File: src/rtl/div_32_bit_if.sv
// Request/result bundle between the MIPS control unit and the multi-cycle divider.
interface div_32_bit_if #(parameter int WIDTH = 32);
   logic             start;
   logic             signed_op;
   logic [WIDTH-1:0] a;
   logic [WIDTH-1:0] b;
   logic             busy;
   logic             done;
   logic [WIDTH-1:0] quotient;
   logic [WIDTH-1:0] remainder;
   logic             div_by_zero;

   modport master (output start, signed_op, a, b,
                   input  busy, done, quotient, remainder, div_by_zero);
   modport slave  (input  start, signed_op, a, b,
                   output busy, done, quotient, remainder, div_by_zero);
endinterface

File: src/rtl/div_32_bit.sv
// Restoring DIV/DIVU unit: 32 shift-subtract iterations on magnitudes, then a sign-fix cycle.
module div_32_bit #(parameter int WIDTH = 32) (
   input  logic        clk,
   input  logic        reset,
   div_32_bit_if.slave bus
);
   typedef enum logic [1:0] {IDLE, RUN, FIX, DONE} state_t;

   state_t           state_q, state_d;
   logic [5:0]       cnt_q, cnt_d;
   logic [WIDTH-1:0] rem_q, rem_d;
   logic [WIDTH-1:0] dvd_q, dvd_d;
   logic [WIDTH-1:0] dsr_q, dsr_d;
   logic [WIDTH-1:0] a_q, a_d;
   logic             qneg_q, qneg_d;
   logic             rneg_q, rneg_d;
   logic             bz_q, bz_d;
   logic [WIDTH-1:0] quo_q, quo_d;
   logic [WIDTH-1:0] remo_q, remo_d;
   logic             dbz_q, dbz_d;

   logic [WIDTH:0]   shifted;
   logic [WIDTH:0]   trial;

   // Partial remainder stays below the divisor, so a 33-bit difference carries the sign correctly.
   assign shifted = {rem_q, dvd_q[WIDTH-1]};
   assign trial   = shifted - {1'b0, dsr_q};

   always_comb begin
      state_d = state_q;
      cnt_d   = cnt_q;
      rem_d   = rem_q;
      dvd_d   = dvd_q;
      dsr_d   = dsr_q;
      a_d     = a_q;
      qneg_d  = qneg_q;
      rneg_d  = rneg_q;
      bz_d    = bz_q;
      quo_d   = quo_q;
      remo_d  = remo_q;
      dbz_d   = dbz_q;
      case (state_q)
         IDLE, DONE: begin
            state_d = IDLE;
            if (bus.start) begin
               dvd_d   = (bus.signed_op && bus.a[WIDTH-1]) ? -bus.a : bus.a;
               dsr_d   = (bus.signed_op && bus.b[WIDTH-1]) ? -bus.b : bus.b;
               qneg_d  = bus.signed_op & (bus.a[WIDTH-1] ^ bus.b[WIDTH-1]);
               rneg_d  = bus.signed_op & bus.a[WIDTH-1];
               a_d     = bus.a;
               bz_d    = (bus.b == '0);
               rem_d   = '0;
               cnt_d   = '0;
               state_d = RUN;
            end
         end
         RUN: begin
            // Quotient bits shift into the dividend register as its bits are consumed.
            dvd_d = {dvd_q[WIDTH-2:0], ~trial[WIDTH]};
            rem_d = trial[WIDTH] ? shifted[WIDTH-1:0] : trial[WIDTH-1:0];
            cnt_d = cnt_q + 6'd1;
            if (cnt_q == 6'(WIDTH-1)) state_d = FIX;
         end
         FIX: begin
            if (bz_q) begin
               quo_d  = '1;
               remo_d = a_q;
            end else begin
               quo_d  = qneg_q ? -dvd_q : dvd_q;
               remo_d = rneg_q ? -rem_q : rem_q;
            end
            dbz_d   = bz_q;
            state_d = DONE;
         end
         default: state_d = IDLE;
      endcase
   end

   always_ff @(posedge clk) begin
      if (reset) begin
         state_q <= IDLE;
         cnt_q   <= '0;
         rem_q   <= '0;
         dvd_q   <= '0;
         dsr_q   <= '0;
         a_q     <= '0;
         qneg_q  <= 1'b0;
         rneg_q  <= 1'b0;
         bz_q    <= 1'b0;
         quo_q   <= '0;
         remo_q  <= '0;
         dbz_q   <= 1'b0;
      end else begin
         state_q <= state_d;
         cnt_q   <= cnt_d;
         rem_q   <= rem_d;
         dvd_q   <= dvd_d;
         dsr_q   <= dsr_d;
         a_q     <= a_d;
         qneg_q  <= qneg_d;
         rneg_q  <= rneg_d;
         bz_q    <= bz_d;
         quo_q   <= quo_d;
         remo_q  <= remo_d;
         dbz_q   <= dbz_d;
      end
   end

   assign bus.busy        = (state_q == RUN) || (state_q == FIX);
   assign bus.done        = (state_q == DONE);
   assign bus.quotient    = quo_q;
   assign bus.remainder   = remo_q;
   assign bus.div_by_zero = dbz_q;
endmodule
File: src/flat_wrapper.sv
// flat-port wrapper written by rule: the top's interface ports become plain ports
module div_32_bit_flat 
#(parameter int WIDTH = 32)
  (clk, reset, bus_start, bus_signed_op, bus_a, bus_b, bus_busy, bus_done, bus_quotient, bus_remainder, bus_div_by_zero);
  div_32_bit_if #(.WIDTH(WIDTH)) bus_i ();
  input  logic clk;
  input  logic reset;
  input wire logic [$bits(bus_i.start)-1:0] bus_start;
  input wire logic [$bits(bus_i.signed_op)-1:0] bus_signed_op;
  input wire logic [$bits(bus_i.a)-1:0] bus_a;
  input wire logic [$bits(bus_i.b)-1:0] bus_b;
  output wire logic [$bits(bus_i.busy)-1:0] bus_busy;
  output wire logic [$bits(bus_i.done)-1:0] bus_done;
  output wire logic [$bits(bus_i.quotient)-1:0] bus_quotient;
  output wire logic [$bits(bus_i.remainder)-1:0] bus_remainder;
  output wire logic [$bits(bus_i.div_by_zero)-1:0] bus_div_by_zero;
  assign bus_i.start = bus_start;
  assign bus_i.signed_op = bus_signed_op;
  assign bus_i.a = bus_a;
  assign bus_i.b = bus_b;
  assign bus_busy = bus_i.busy;
  assign bus_done = bus_i.done;
  assign bus_quotient = bus_i.quotient;
  assign bus_remainder = bus_i.remainder;
  assign bus_div_by_zero = bus_i.div_by_zero;
  div_32_bit #(.WIDTH(WIDTH)) u_core (.clk(clk), .reset(reset), .bus(bus_i));
endmodule
File: config.mk
export PLATFORM = ihp-sg13g2
export DESIGN_NAME = div_32_bit_flat
export DESIGN_NICKNAME = d
export VERILOG_FILES = /design/src/rtl/div_32_bit_if.sv /design/src/rtl/div_32_bit.sv /design/src/flat_wrapper.sv
export SDC_FILE = /design/constraint.sdc
export NUM_CORES = 1
export LEC_CHECK = 0
export ABC_AREA = 1
export BUFFER_PORTS_ARGS = -buffer_cell sg13g2_buf_1
export CAP_MARGIN = 40
export CORE_AREA = 18 18 230 233
export CTS_CLUSTER_SIZE = 8
export DETAILED_ROUTE_END_ITERATION = 8
export DIE_AREA = 0 0 248 251
export PLACE_DENSITY = 0.84
export SYNTH_ARGS = -nofsm -noshare
export SYNTH_HDL_FRONTEND = slang
export SYNTH_SLANG_ARGS = --single-unit
File: constraint.sdc
create_clock -name clk -period 3.65 [get_ports clk]
set_input_delay 0.1825 -clock clk [delete_from_list [all_inputs] [get_ports clk]]
set_output_delay 0.1825 -clock clk [all_outputs]
set_load 0.03 [all_outputs]
==> results.json, run 1 <==
{
  "start_kind": "flop",
  "globalRouteOverflowTotal": 0,
  "clkSinkCount": 204,
  "n_fill_cell": 2433,
  "vias": 12700,
  "path_class": "flop to flop",
  "die_w_um": 248,
  "grt_pass1_wl_um": 81900,
  "initial_core_util": 0.544,
  "cpMostUsedCell": "nand2_2",
  "clock_path_buffers": 3,
  "port_buffers": 134,
  "finalCritPeriodShare": 0.913,
  "min_period_ns": 3.33,
  "ant_nets": 0,
  "syn_area_mm2": 0.0244,
  "drv_fanout": 0,
  "final_layout_size_suffix_gt1_frac": 0.0749,
  "finalSetupViolCount": 0,
  "worstMarginPinSlew_ns": 0.452,
  "cts_tree": "built",
  "yosys_register_bits": 204,
  "worst_ep_required_time_ns": 3.84,
  "syn_inst": 1766,
  "die-area_mm2": 0.0622,
  "drcViolationCount": 0,
  "cts_hold_buf": 0,
  "ys_seq_area_frac": 0.410,
  "viasPerCell": 5.87,
  "fin_tns_setup_ns": 0,
  "p_per_area_mw_per_mm2": 217,
  "gp_congestion": 0.502,
  "rsz0062_at_grt": "false",
  "grt_use_total": 0.110,
  "cellLeakagePower_nw": 1200,
  "ys_warn_count": 1,
  "syn_area_per_cell_um2": 13.8,
  "cp-end-kind": "flop",
  "grt_max_degree": 9,
  "die-height_um": 251,
  "cp_data_arrival_time_ns": 3.52,
  "area_delta_synth_final_pct": 13.4,
  "core_mm2": 0.0448,
  "ys.flop_type": "dfrbpq_1",
  "drtIter0Drc": 795,
  "totalWireLength_um": 52400,
  "hpwl_um": 43000,
  "first_pass_iters": 5,
  "crit_fanout": 8,
  "max_freq_ghz": 0.300,
  "total_power_mw": 5.99,
  "grt_pass1_vias": 12400,
  "insertion_delay_ns": 0.31,
  "cts-root-buf": "buf_8",
  "slew_headroom": 0.820,
  "synth.distinct_cells": 33,
  "antenna_cells": 0,
  "finalMaxSlewViolations": 0,
  "maxCapViolCount": 0,
  "std_cell_rows": 56,
  "routedWlPerCell_um": 24.2,
  "taps": 0,
  "io_pins": 135,
  "ir_drop_uv": 6410,
  "cts.reportedPaths.clkPinSlew_ns": 0.03,
  "cts_buffers": 31,
  "finalHoldViolations": 0,
  "metal2_length_um": 26800,
  "antenna_found_initial": 0,
  "finalNetCount": 2230,
  "htreeDepth": 2,
  "status": "completed",
  "crit_slowest_cell": "dfrbpq_2",
  "skew_ns": 0.0123,
  "slowest_delay_ns": 0.23,
  "hold_path.class": "primary input to flop",
  "wl_metal3_um": 22400,
  "routed-wl-metal4_um": 3100,
  "reg2reg_slack_ns": 0.32
}
cell usage after synthesis, types with 4 or more instances:
cell / count / area [µm²]
nand4_1: 4 / 43.5
a21oi_1: 240 / 2180
a21oi_2: 5 / 72.6
nand2b_1: 18 / 163
dfrbpq_1: 204 / 9990
inv_4: 8 / 87.1
nand2b_2: 6 / 87.1
nand2_2: 27 / 294
nor3_1: 12 / 109
nand3b_1: 9 / 114
nor2b_1: 19 / 172
xnor2_1: 83 / 1200
nor3_2: 6 / 98.0
buf_1: 55 / 399
nor2_1: 210 / 1520
a21o_1: 14 / 178
nand2_1: 252 / 1830
buf_8: 44 / 1040
inv_1: 139 / 757
xor2_1: 17 / 247
buf_2: 6 / 54.4
a22oi_1: 31 / 336
nand3_1: 50 / 454
nor2_2: 41 / 446
o21ai_1: 230 / 2090
inv_2: 23 / 167
area by class of cell:
type	instances	area, µm²	share of cell area
Clock inverter	1	10.9	0.000394
Inverter	173	1070	0.0386
Clock buffer	33	1390	0.0502
Multi-Input combinational cell	1279	11700	0.424
Sequential cell	204	10000	0.362
Tie cell	204	1480	0.0536
Timing Repair Buffer	269	1970	0.0712
metal layers:
layer / GRT usage / vias to the layer above / share of wire
Metal5: 0 / - / 0.00034
Metal4: 0.00347 / 4 / 0.059
Metal3: 0.166 / 475 / 0.43
Metal2: 0.285 / 5701 / 0.51
Metal1: - / 6515 / -
state kept, by name, summed over array words and instances, names as in the netlist:
signal / count
u_core.bus.quotient: 32
u_core.rneg_q: 1
u_core.bus.remainder: 32
u_core.rem_q: 32
u_core.bus.div_by_zero: 1
u_core.cnt_q: 6
u_core.a_q: 32
u_core.qneg_q: 1
u_core.dsr_q: 32
u_core.state_q: 2
u_core.bz_q: 1
u_core.dvd_q: 32
placed cells by master, fill, tap and decap left out, drive strengths merged:
cell / n
buf: 302
nand2: 279
nor2: 251
a21oi: 245
o21ai: 230
tiehi: 204
dfrbpq: 204
inv: 174
xnor2: 83
nand3: 50
a22oi: 31
nand2b: 24
nor2b: 19
nor3: 18
xor2: 17
a21o: 14
nand3b: 9
nand4: 4
nor4: 2
and2: 2
a221oi: 1
path summary, 6_finish.rpt:
path                                 start                       end  depth (start not counted)
setup / recovery           u_core.rem_q[0]          u_core.rem_q[23]                         40
hold / removal                   bus_a[30]            u_core.a_q[30]                          3
setup reg to reg           u_core.rem_q[0]          u_core.rem_q[23]                         40
hold reg to reg   u_core.bus.remainder[20]  u_core.bus.remainder[20]                          2
what timing repair did:
action,CTS,global route
setup buffers,0,4
endpoints found under the setup margin,0,26
gates resized for setup,0,6
cells by family (layout without fill, tap and decap cells):
group | count (synthesis) | in the layout | share of synthesized area
AOI/OAI and AO/OA | 521 | 521 | 0.200
xor gates and xnor gates | 100 | 100 | 0.0596
other | 1 | 204 | 0.000298
and+or+nand+nor | 658 | 658 | 0.222
buffers and inverters | 282 | 476 | 0.109
DFF | 204 | 204 | 0.410
metrics by stage:
step	cells	cell area, µm²	setup slack, ns	utilization	hold WS (ns)
floorplan	1969	25800	0.894	-	0.269
global placement	2125	26200	0.366	0.584	0.289
detailed placement	2125	26200	0.271	0.584	0.294
CTS	2159	27600	0.256	0.615	0.0705
global route	2163	27600	0.0311	0.616	0.0733
finish	2163	27600	0.317	0.616	0.0844
power breakdown:
part	switching (mW)	total (mW)	internal, mW
Sequential	0.0911	3.28	3.19
Clock	0.660	1.87	1.21
Combinational	0.542	0.841	0.299
Total	1.29	5.99	4.69
critical path: cells and delay by family, from the launching register on:
| kind | cells | cell delay [ns] |
|---|---|---|
| AOI/OAI and AO/OA | 2 | 0.14 |
| and+or+nand+nor | 34 | 2.43 |
| buffers and inverters | 4 | 0.38 |
| DFF | 1 | 0.23 |
Note: power is estimated with default switching activity, not from simulation.
==> run 2, diff against run 1 <==
Clock period 3.65 ns to 4.15 ns, I/O delays scaled along.
==> run 2 against run 1 <==
Flip-flop and latch count unchanged. Power fell by 12%. Die area stayed put. Hold slack better by 0.027 ns. Wire length shrank 0.13%. Combinational power decreased by 12%. Non-clock buffer count decreased by 4. Sequential share of layout area is essentially flat. Core utilization shrank 0.11 points. Final cell count down 0.18%.
==> results.json, run 2 (synthesis gave the netlist of run 1 again) <==
{
  "cts_tree": "built",
  "worstMarginPinSlew_ns": 0.469,
  "port_buffers": 134,
  "hpwl_um": 42300,
  "maxCapViolCount": 0,
  "die-area_mm2": 0.0622,
  "initial_core_util": 0.544,
  "htreeDepth": 2,
  "ir_drop_uv": 5650,
  "cellLeakagePower_nw": 1200,
  "die_w_um": 248,
  "finalHoldViolations": 0,
  "path_buf_inv": 5,
  "finalNetCount": 2226,
  "skew_ns": 0.0113,
  "grt_pass1_vias": 12500,
  "final_cell_count_no_fill": 2159,
  "std_cell_rows": 56,
  "grt_use_total": 0.110,
  "path_class": "flop to flop",
  "cts_hold_buf": 0,
  "slowest_delay_ns": 0.29,
  "use_metal2": 0.276,
  "grt_util_metal4": 0.00780,
  "clock_path_buffers": 3,
  "cpLargestDelayFamily": "simple AND/OR/NAND/NOR gates",
  "cpMostUsedCell": "nand2_2",
  "area_delta_synth_final_pct": 13.2,
  "drcViolationCount": 0,
  "final_common_cell": "buf_1",
  "fin_tns_setup_ns": 0,
  "routedWlPerCell_um": 24.2,
  "place_ws_ns": 0.617,
  "grt-busiest-layer": "Metal2",
  "drtIter0Drc": 808,
  "crit_fanout": 8,
  "min_period_ns": 3.61,
  "metal3_usage": 0.170,
  "cts_resized": 0,
  "slew_headroom": 0.813,
  "hold_path.class": "primary input to flop",
  "insertion_delay_ns": 0.31,
  "viasPerCell": 5.85,
  "worst_ep_required_time_ns": 4.33,
  "vias": 12600,
  "cts.reportedPaths.clkPinSlew_ns": 0.03,
  "p_per_area_mw_per_mm2": 191,
  "final_layout_size_suffix_gt1_frac": 0.0718,
  "antenna_cells": 0,
  "max_freq_ghz": 0.277,
  "clkSinkCount": 204,
  "fin_ws_ns": 0.535,
  "n_fill_cell": 2401,
  "status": "completed",
  "placed_cells": 2125,
  "start_kind": "flop",
  "ant_nets": 0,
  "postCtsSetupRepairBufs": 0,
  "io_pins": 135,
  "rsz0062_at_grt": "false",
  "crit_slowest_cell": "dfrbpq_1",
  "most-common-layout-cells": "buf_1, nand2_1, a21oi_1",
  "gp_congestion": 0.508,
  "drv_fanout": 0,
  "taps": 0,
  "grt_pass1_wl_um": 81700,
  "cp_data_arrival_time_ns": 3.80,
  "grt_max_degree": 9,
  "core_mm2": 0.0448,
  "finalSetupViolCount": 0,
  "finalCritPeriodShare": 0.871,
  "cp-end-kind": "flop",
  "cts_buffers": 31,
  "antenna_found_initial": 0,
  "finalMaxSlewViolations": 0,
  "totalWireLength_um": 52300,
  "first_pass_iters": 8,
  "globalRouteOverflowTotal": 0,
  "cts-root-buf": "buf_8",
  "die-height_um": 251
}
run 2: cell types whose count changed in the layout (fill, tap and decap cells not counted), sizes merged:
cell and delta:
buf -4
run 2: path summary, 6_finish.rpt:
kind | start | to | slack (ns) | cells past startpoint
setup reg to reg | u_core.rem_q[1] | u_core.rem_q[27] | 0.54 | 40
hold / removal | bus_b[0] | u_core.dsr_q[0] | 0.11 | 3
hold reg to reg | u_core.cnt_q[5] | u_core.cnt_q[5] | 0.30 | 2
setup / recovery | u_core.rem_q[1] | u_core.rem_q[27] | 0.54 | 40
run 2: report_power, final:
part / total [mW] / switching (mW) / internal (mW)
sequential: 2.88 / 0.0792 / 2.80
clock: 1.65 / 0.588 / 1.06
combinational: 0.739 / 0.480 / 0.259
run 2: worst reg2reg max path: cells and delay by family, from the launching register on:
kind                   cells  stage delay, ns
AO/OA/AOI/OAI              2            0.21
buffers and inverters      5            0.58
flip-flops                 1            0.29
AND/OR/NAND/NOR           33            2.41
run 2: routing by layer:
metal	share of wire	routed length, µm
Metal5	0.00061	32
Metal3	0.43	22400
Metal4	0.065	3380
Metal2	0.51	26500
run 2: area by class of cell:
type                            instances  area [µm²]  share of cell area
Inverter                              173        1070              0.0386
Sequential cell                       204        9990               0.362
Timing Repair Buffer                  265        1920              0.0697
Multi-Input combinational cell       1279       11700               0.425
Tie cell                              204        1480              0.0537
Clock buffer                           33        1390              0.0503
Clock inverter                          1        10.9            0.000395
run 2: per-stage QoR:
stage,cell area [µm²],utilization,hold slack (ns),total power [mW]
finish,27600,0.615,0.112,5.27
floorplan,25800,-,0.269,3.48
detailed placement,26200,0.584,0.292,3.62
CTS,27600,0.615,0.0928,5.26
global route,27600,0.615,0.0918,5.45
global placement,26200,0.584,0.288,3.59
==> run 3, diff against run 2 <==
Settings changed: CAP_MARGIN 40 to 20, CELL_PAD_IN_SITES_DETAIL_PLACEMENT set to 0, CELL_PAD_IN_SITES_GLOBAL_PLACEMENT set to 1, CORE_AREA 18 18 230 233 to 18 18 238 241, DIE_AREA 0 0 248 251 to 0 0 256 259, PLACE_DENSITY 0.84 to 0.95.
==> run 3 against run 2 <==
Critical path type unchanged. Clock skew decreased by 0.00092 ns. Core utilization decreased by 4.3 points. Count of clock-buffer cells in the layout unchanged. Sequential power about the same.
==> results.json, run 3 (synthesis gave the netlist of run 1 again) <==
{
  "most-common-layout-cells": "buf_1, nand2_1, a21oi_1",
  "antenna_found_initial": 0,
  "skew_ns": 0.0104,
  "n_fill_cell": 2769,
  "hpwl_um": 42100,
  "htreeDepth": 2,
  "cts_buffers": 31,
  "start_kind": "flop",
  "std_cell_rows": 58,
  "grt_pass1_vias": 12500,
  "cts_tree": "built",
  "metal3_usage": 0.171,
  "area_delta_synth_final_pct": 13.0,
  "first_pass_iters": 4,
  "routed-wl-metal4_um": 1720,
  "worstMarginPinSlew_ns": 0.408,
  "clock_path_buffers": 3,
  "die-area_mm2": 0.0663,
  "dpl_cell_area_mm2": 0.0261,
  "postCtsSetupRepairBufs": 0,
  "place_ws_ns": 0.657,
  "cp_data_arrival_time_ns": 3.70,
  "routedWlPerCell_um": 24.0,
  "worstRegToRegCells": 42,
  "reg2reg_slack_ns": 0.64,
  "path_class": "flop to flop",
  "final_common_cell": "buf_1",
  "grt-busiest-layer": "Metal2",
  "min_period_ns": 3.51,
  "die_w_um": 256,
  "fin_ws_ns": 0.635,
  "rr_startpoint": "u_core.rem_q[0]",
  "cpMostUsedCell": "nand2_2",
  "finalCritPeriodShare": 0.847,
  "r2r_end": "u_core.rem_q[7]",
  "finalHoldViolations": 0,
  "fin_tns_setup_ns": 0,
  "gp_congestion": 0.501,
  "antenna_cells": 0,
  "final_core_util": 0.572,
  "totalWireLength_um": 51700,
  "initial_core_util": 0.507,
  "wl_metal3_um": 23600,
  "rsz0062_at_grt": "false",
  "grt_pass1_wl_um": 80900,
  "timing.hold.ws_ns": 0.115,
  "core_mm2": 0.0481,
  "grt_use_total": 0.102,
  "vias": 12200,
  "cts_hold_buf": 0,
  "metal2_length_um": 26300,
  "io_pins": 135,
  "status": "completed",
  "globalRouteOverflowTotal": 0,
  "use_metal2": 0.246,
  "insertion_delay_ns": 0.31,
  "slowest_delay_ns": 0.27,
  "p_per_area_mw_per_mm2": 192,
  "drv_fanout": 0,
  "max_freq_ghz": 0.285,
  "cts_resized": 0,
  "cellLeakagePower_nw": 1400,
  "final_layout_size_suffix_gt1_frac": 0.0730,
  "holdPathStages": 3,
  "cts-root-buf": "buf_8",
  "grt_max_degree": 9,
  "taps": 0,
  "die-height_um": 259,
  "drtIter0Drc": 603,
  "finalNetCount": 2219,
  "finalMaxSlewViolations": 0,
  "viasPerCell": 5.69,
  "ir_drop_uv": 5750,
  "design_area_mm2": 0.0275,
  "drcViolationCount": 0,
  "cts.reportedPaths.clkPinSlew_ns": 0.03,
  "slew_headroom": 0.837,
  "grt_util_metal4": 0.000596,
  "ant_nets": 0,
  "worstHoldStart": "bus_a[0]",
  "cp-end-kind": "flop",
  "clkSinkCount": 204,
  "crit_slowest_cell": "dfrbpq_1",
  "maxCapViolCount": 0,
  "port_buffers": 134,
  "finalSetupViolCount": 0,
  "crit_fanout": 8,
  "min_to": "u_core.a_q[0]",
  "worst_ep_required_time_ns": 4.33,
  "hold_path.class": "primary input to flop"
}
==> run 3: final cells by class <==
type | count | area [µm²] | share of cell area
Clock buffer | 33 | 1390 | 0.0504
Clock inverter | 1 | 10.9 | 0.000395
Inverter | 173 | 1070 | 0.0387
Multi-Input combinational cell | 1279 | 11700 | 0.426
Sequential cell | 204 | 9990 | 0.363
Tie cell | 204 | 1480 | 0.0538
Timing Repair Buffer | 258 | 1880 | 0.0682
==> run 3: through the flow <==
step	power, mW	std cells
global route	5.45	2152
finish	5.27	2152
global placement	3.60	2118
floorplan	3.48	1969
CTS	5.27	2152
detailed placement	3.61	2118
==> run 3: how the worst max path moves through the flow <==
stage | slack [ns] | from | cells after the start | to
global route | 0.25 | u_core.rem_q[0] | 42 | u_core.rem_q[7]
finish | 0.64 | u_core.rem_q[0] | 42 | u_core.rem_q[7]
detailed placement | 0.66 | bus_b[1] | 34 | u_core.dsr_q[31]
floorplan | 1.39 | u_core.rem_q[0] | 39 | u_core.rem_q[4]
CTS | 0.65 | u_core.rem_q[0] | 42 | u_core.rem_q[7]
global placement | 0.72 | bus_b[1] | 34 | u_core.dsr_q[31]
==> run 3: power breakdown <==
part | internal, mW | total [mW] | switching (mW)
clock | 1.06 | 1.67 | 0.600
combinational | 0.258 | 0.727 | 0.468
sequential | 2.80 | 2.88 | 0.0794
total | 4.12 | 5.27 | 1.15
==> run 3: routing by layer <==
metal | part of all wire | vias up
Metal3 | 0.46 | 290
Metal2 | 0.51 | 5468
Metal1 | - | 6483
Metal5 | 0.00056 | -
Metal4 | 0.033 | 4
==> run 3: critical path: cells and delay by family (launching register included) <==
kind,cells,cell delay (ns)
and+or+nand+nor,36,2.51
buffers and inverters,4,0.45
DFF,1,0.27
AOI/OAI and AO/OA,2,0.14
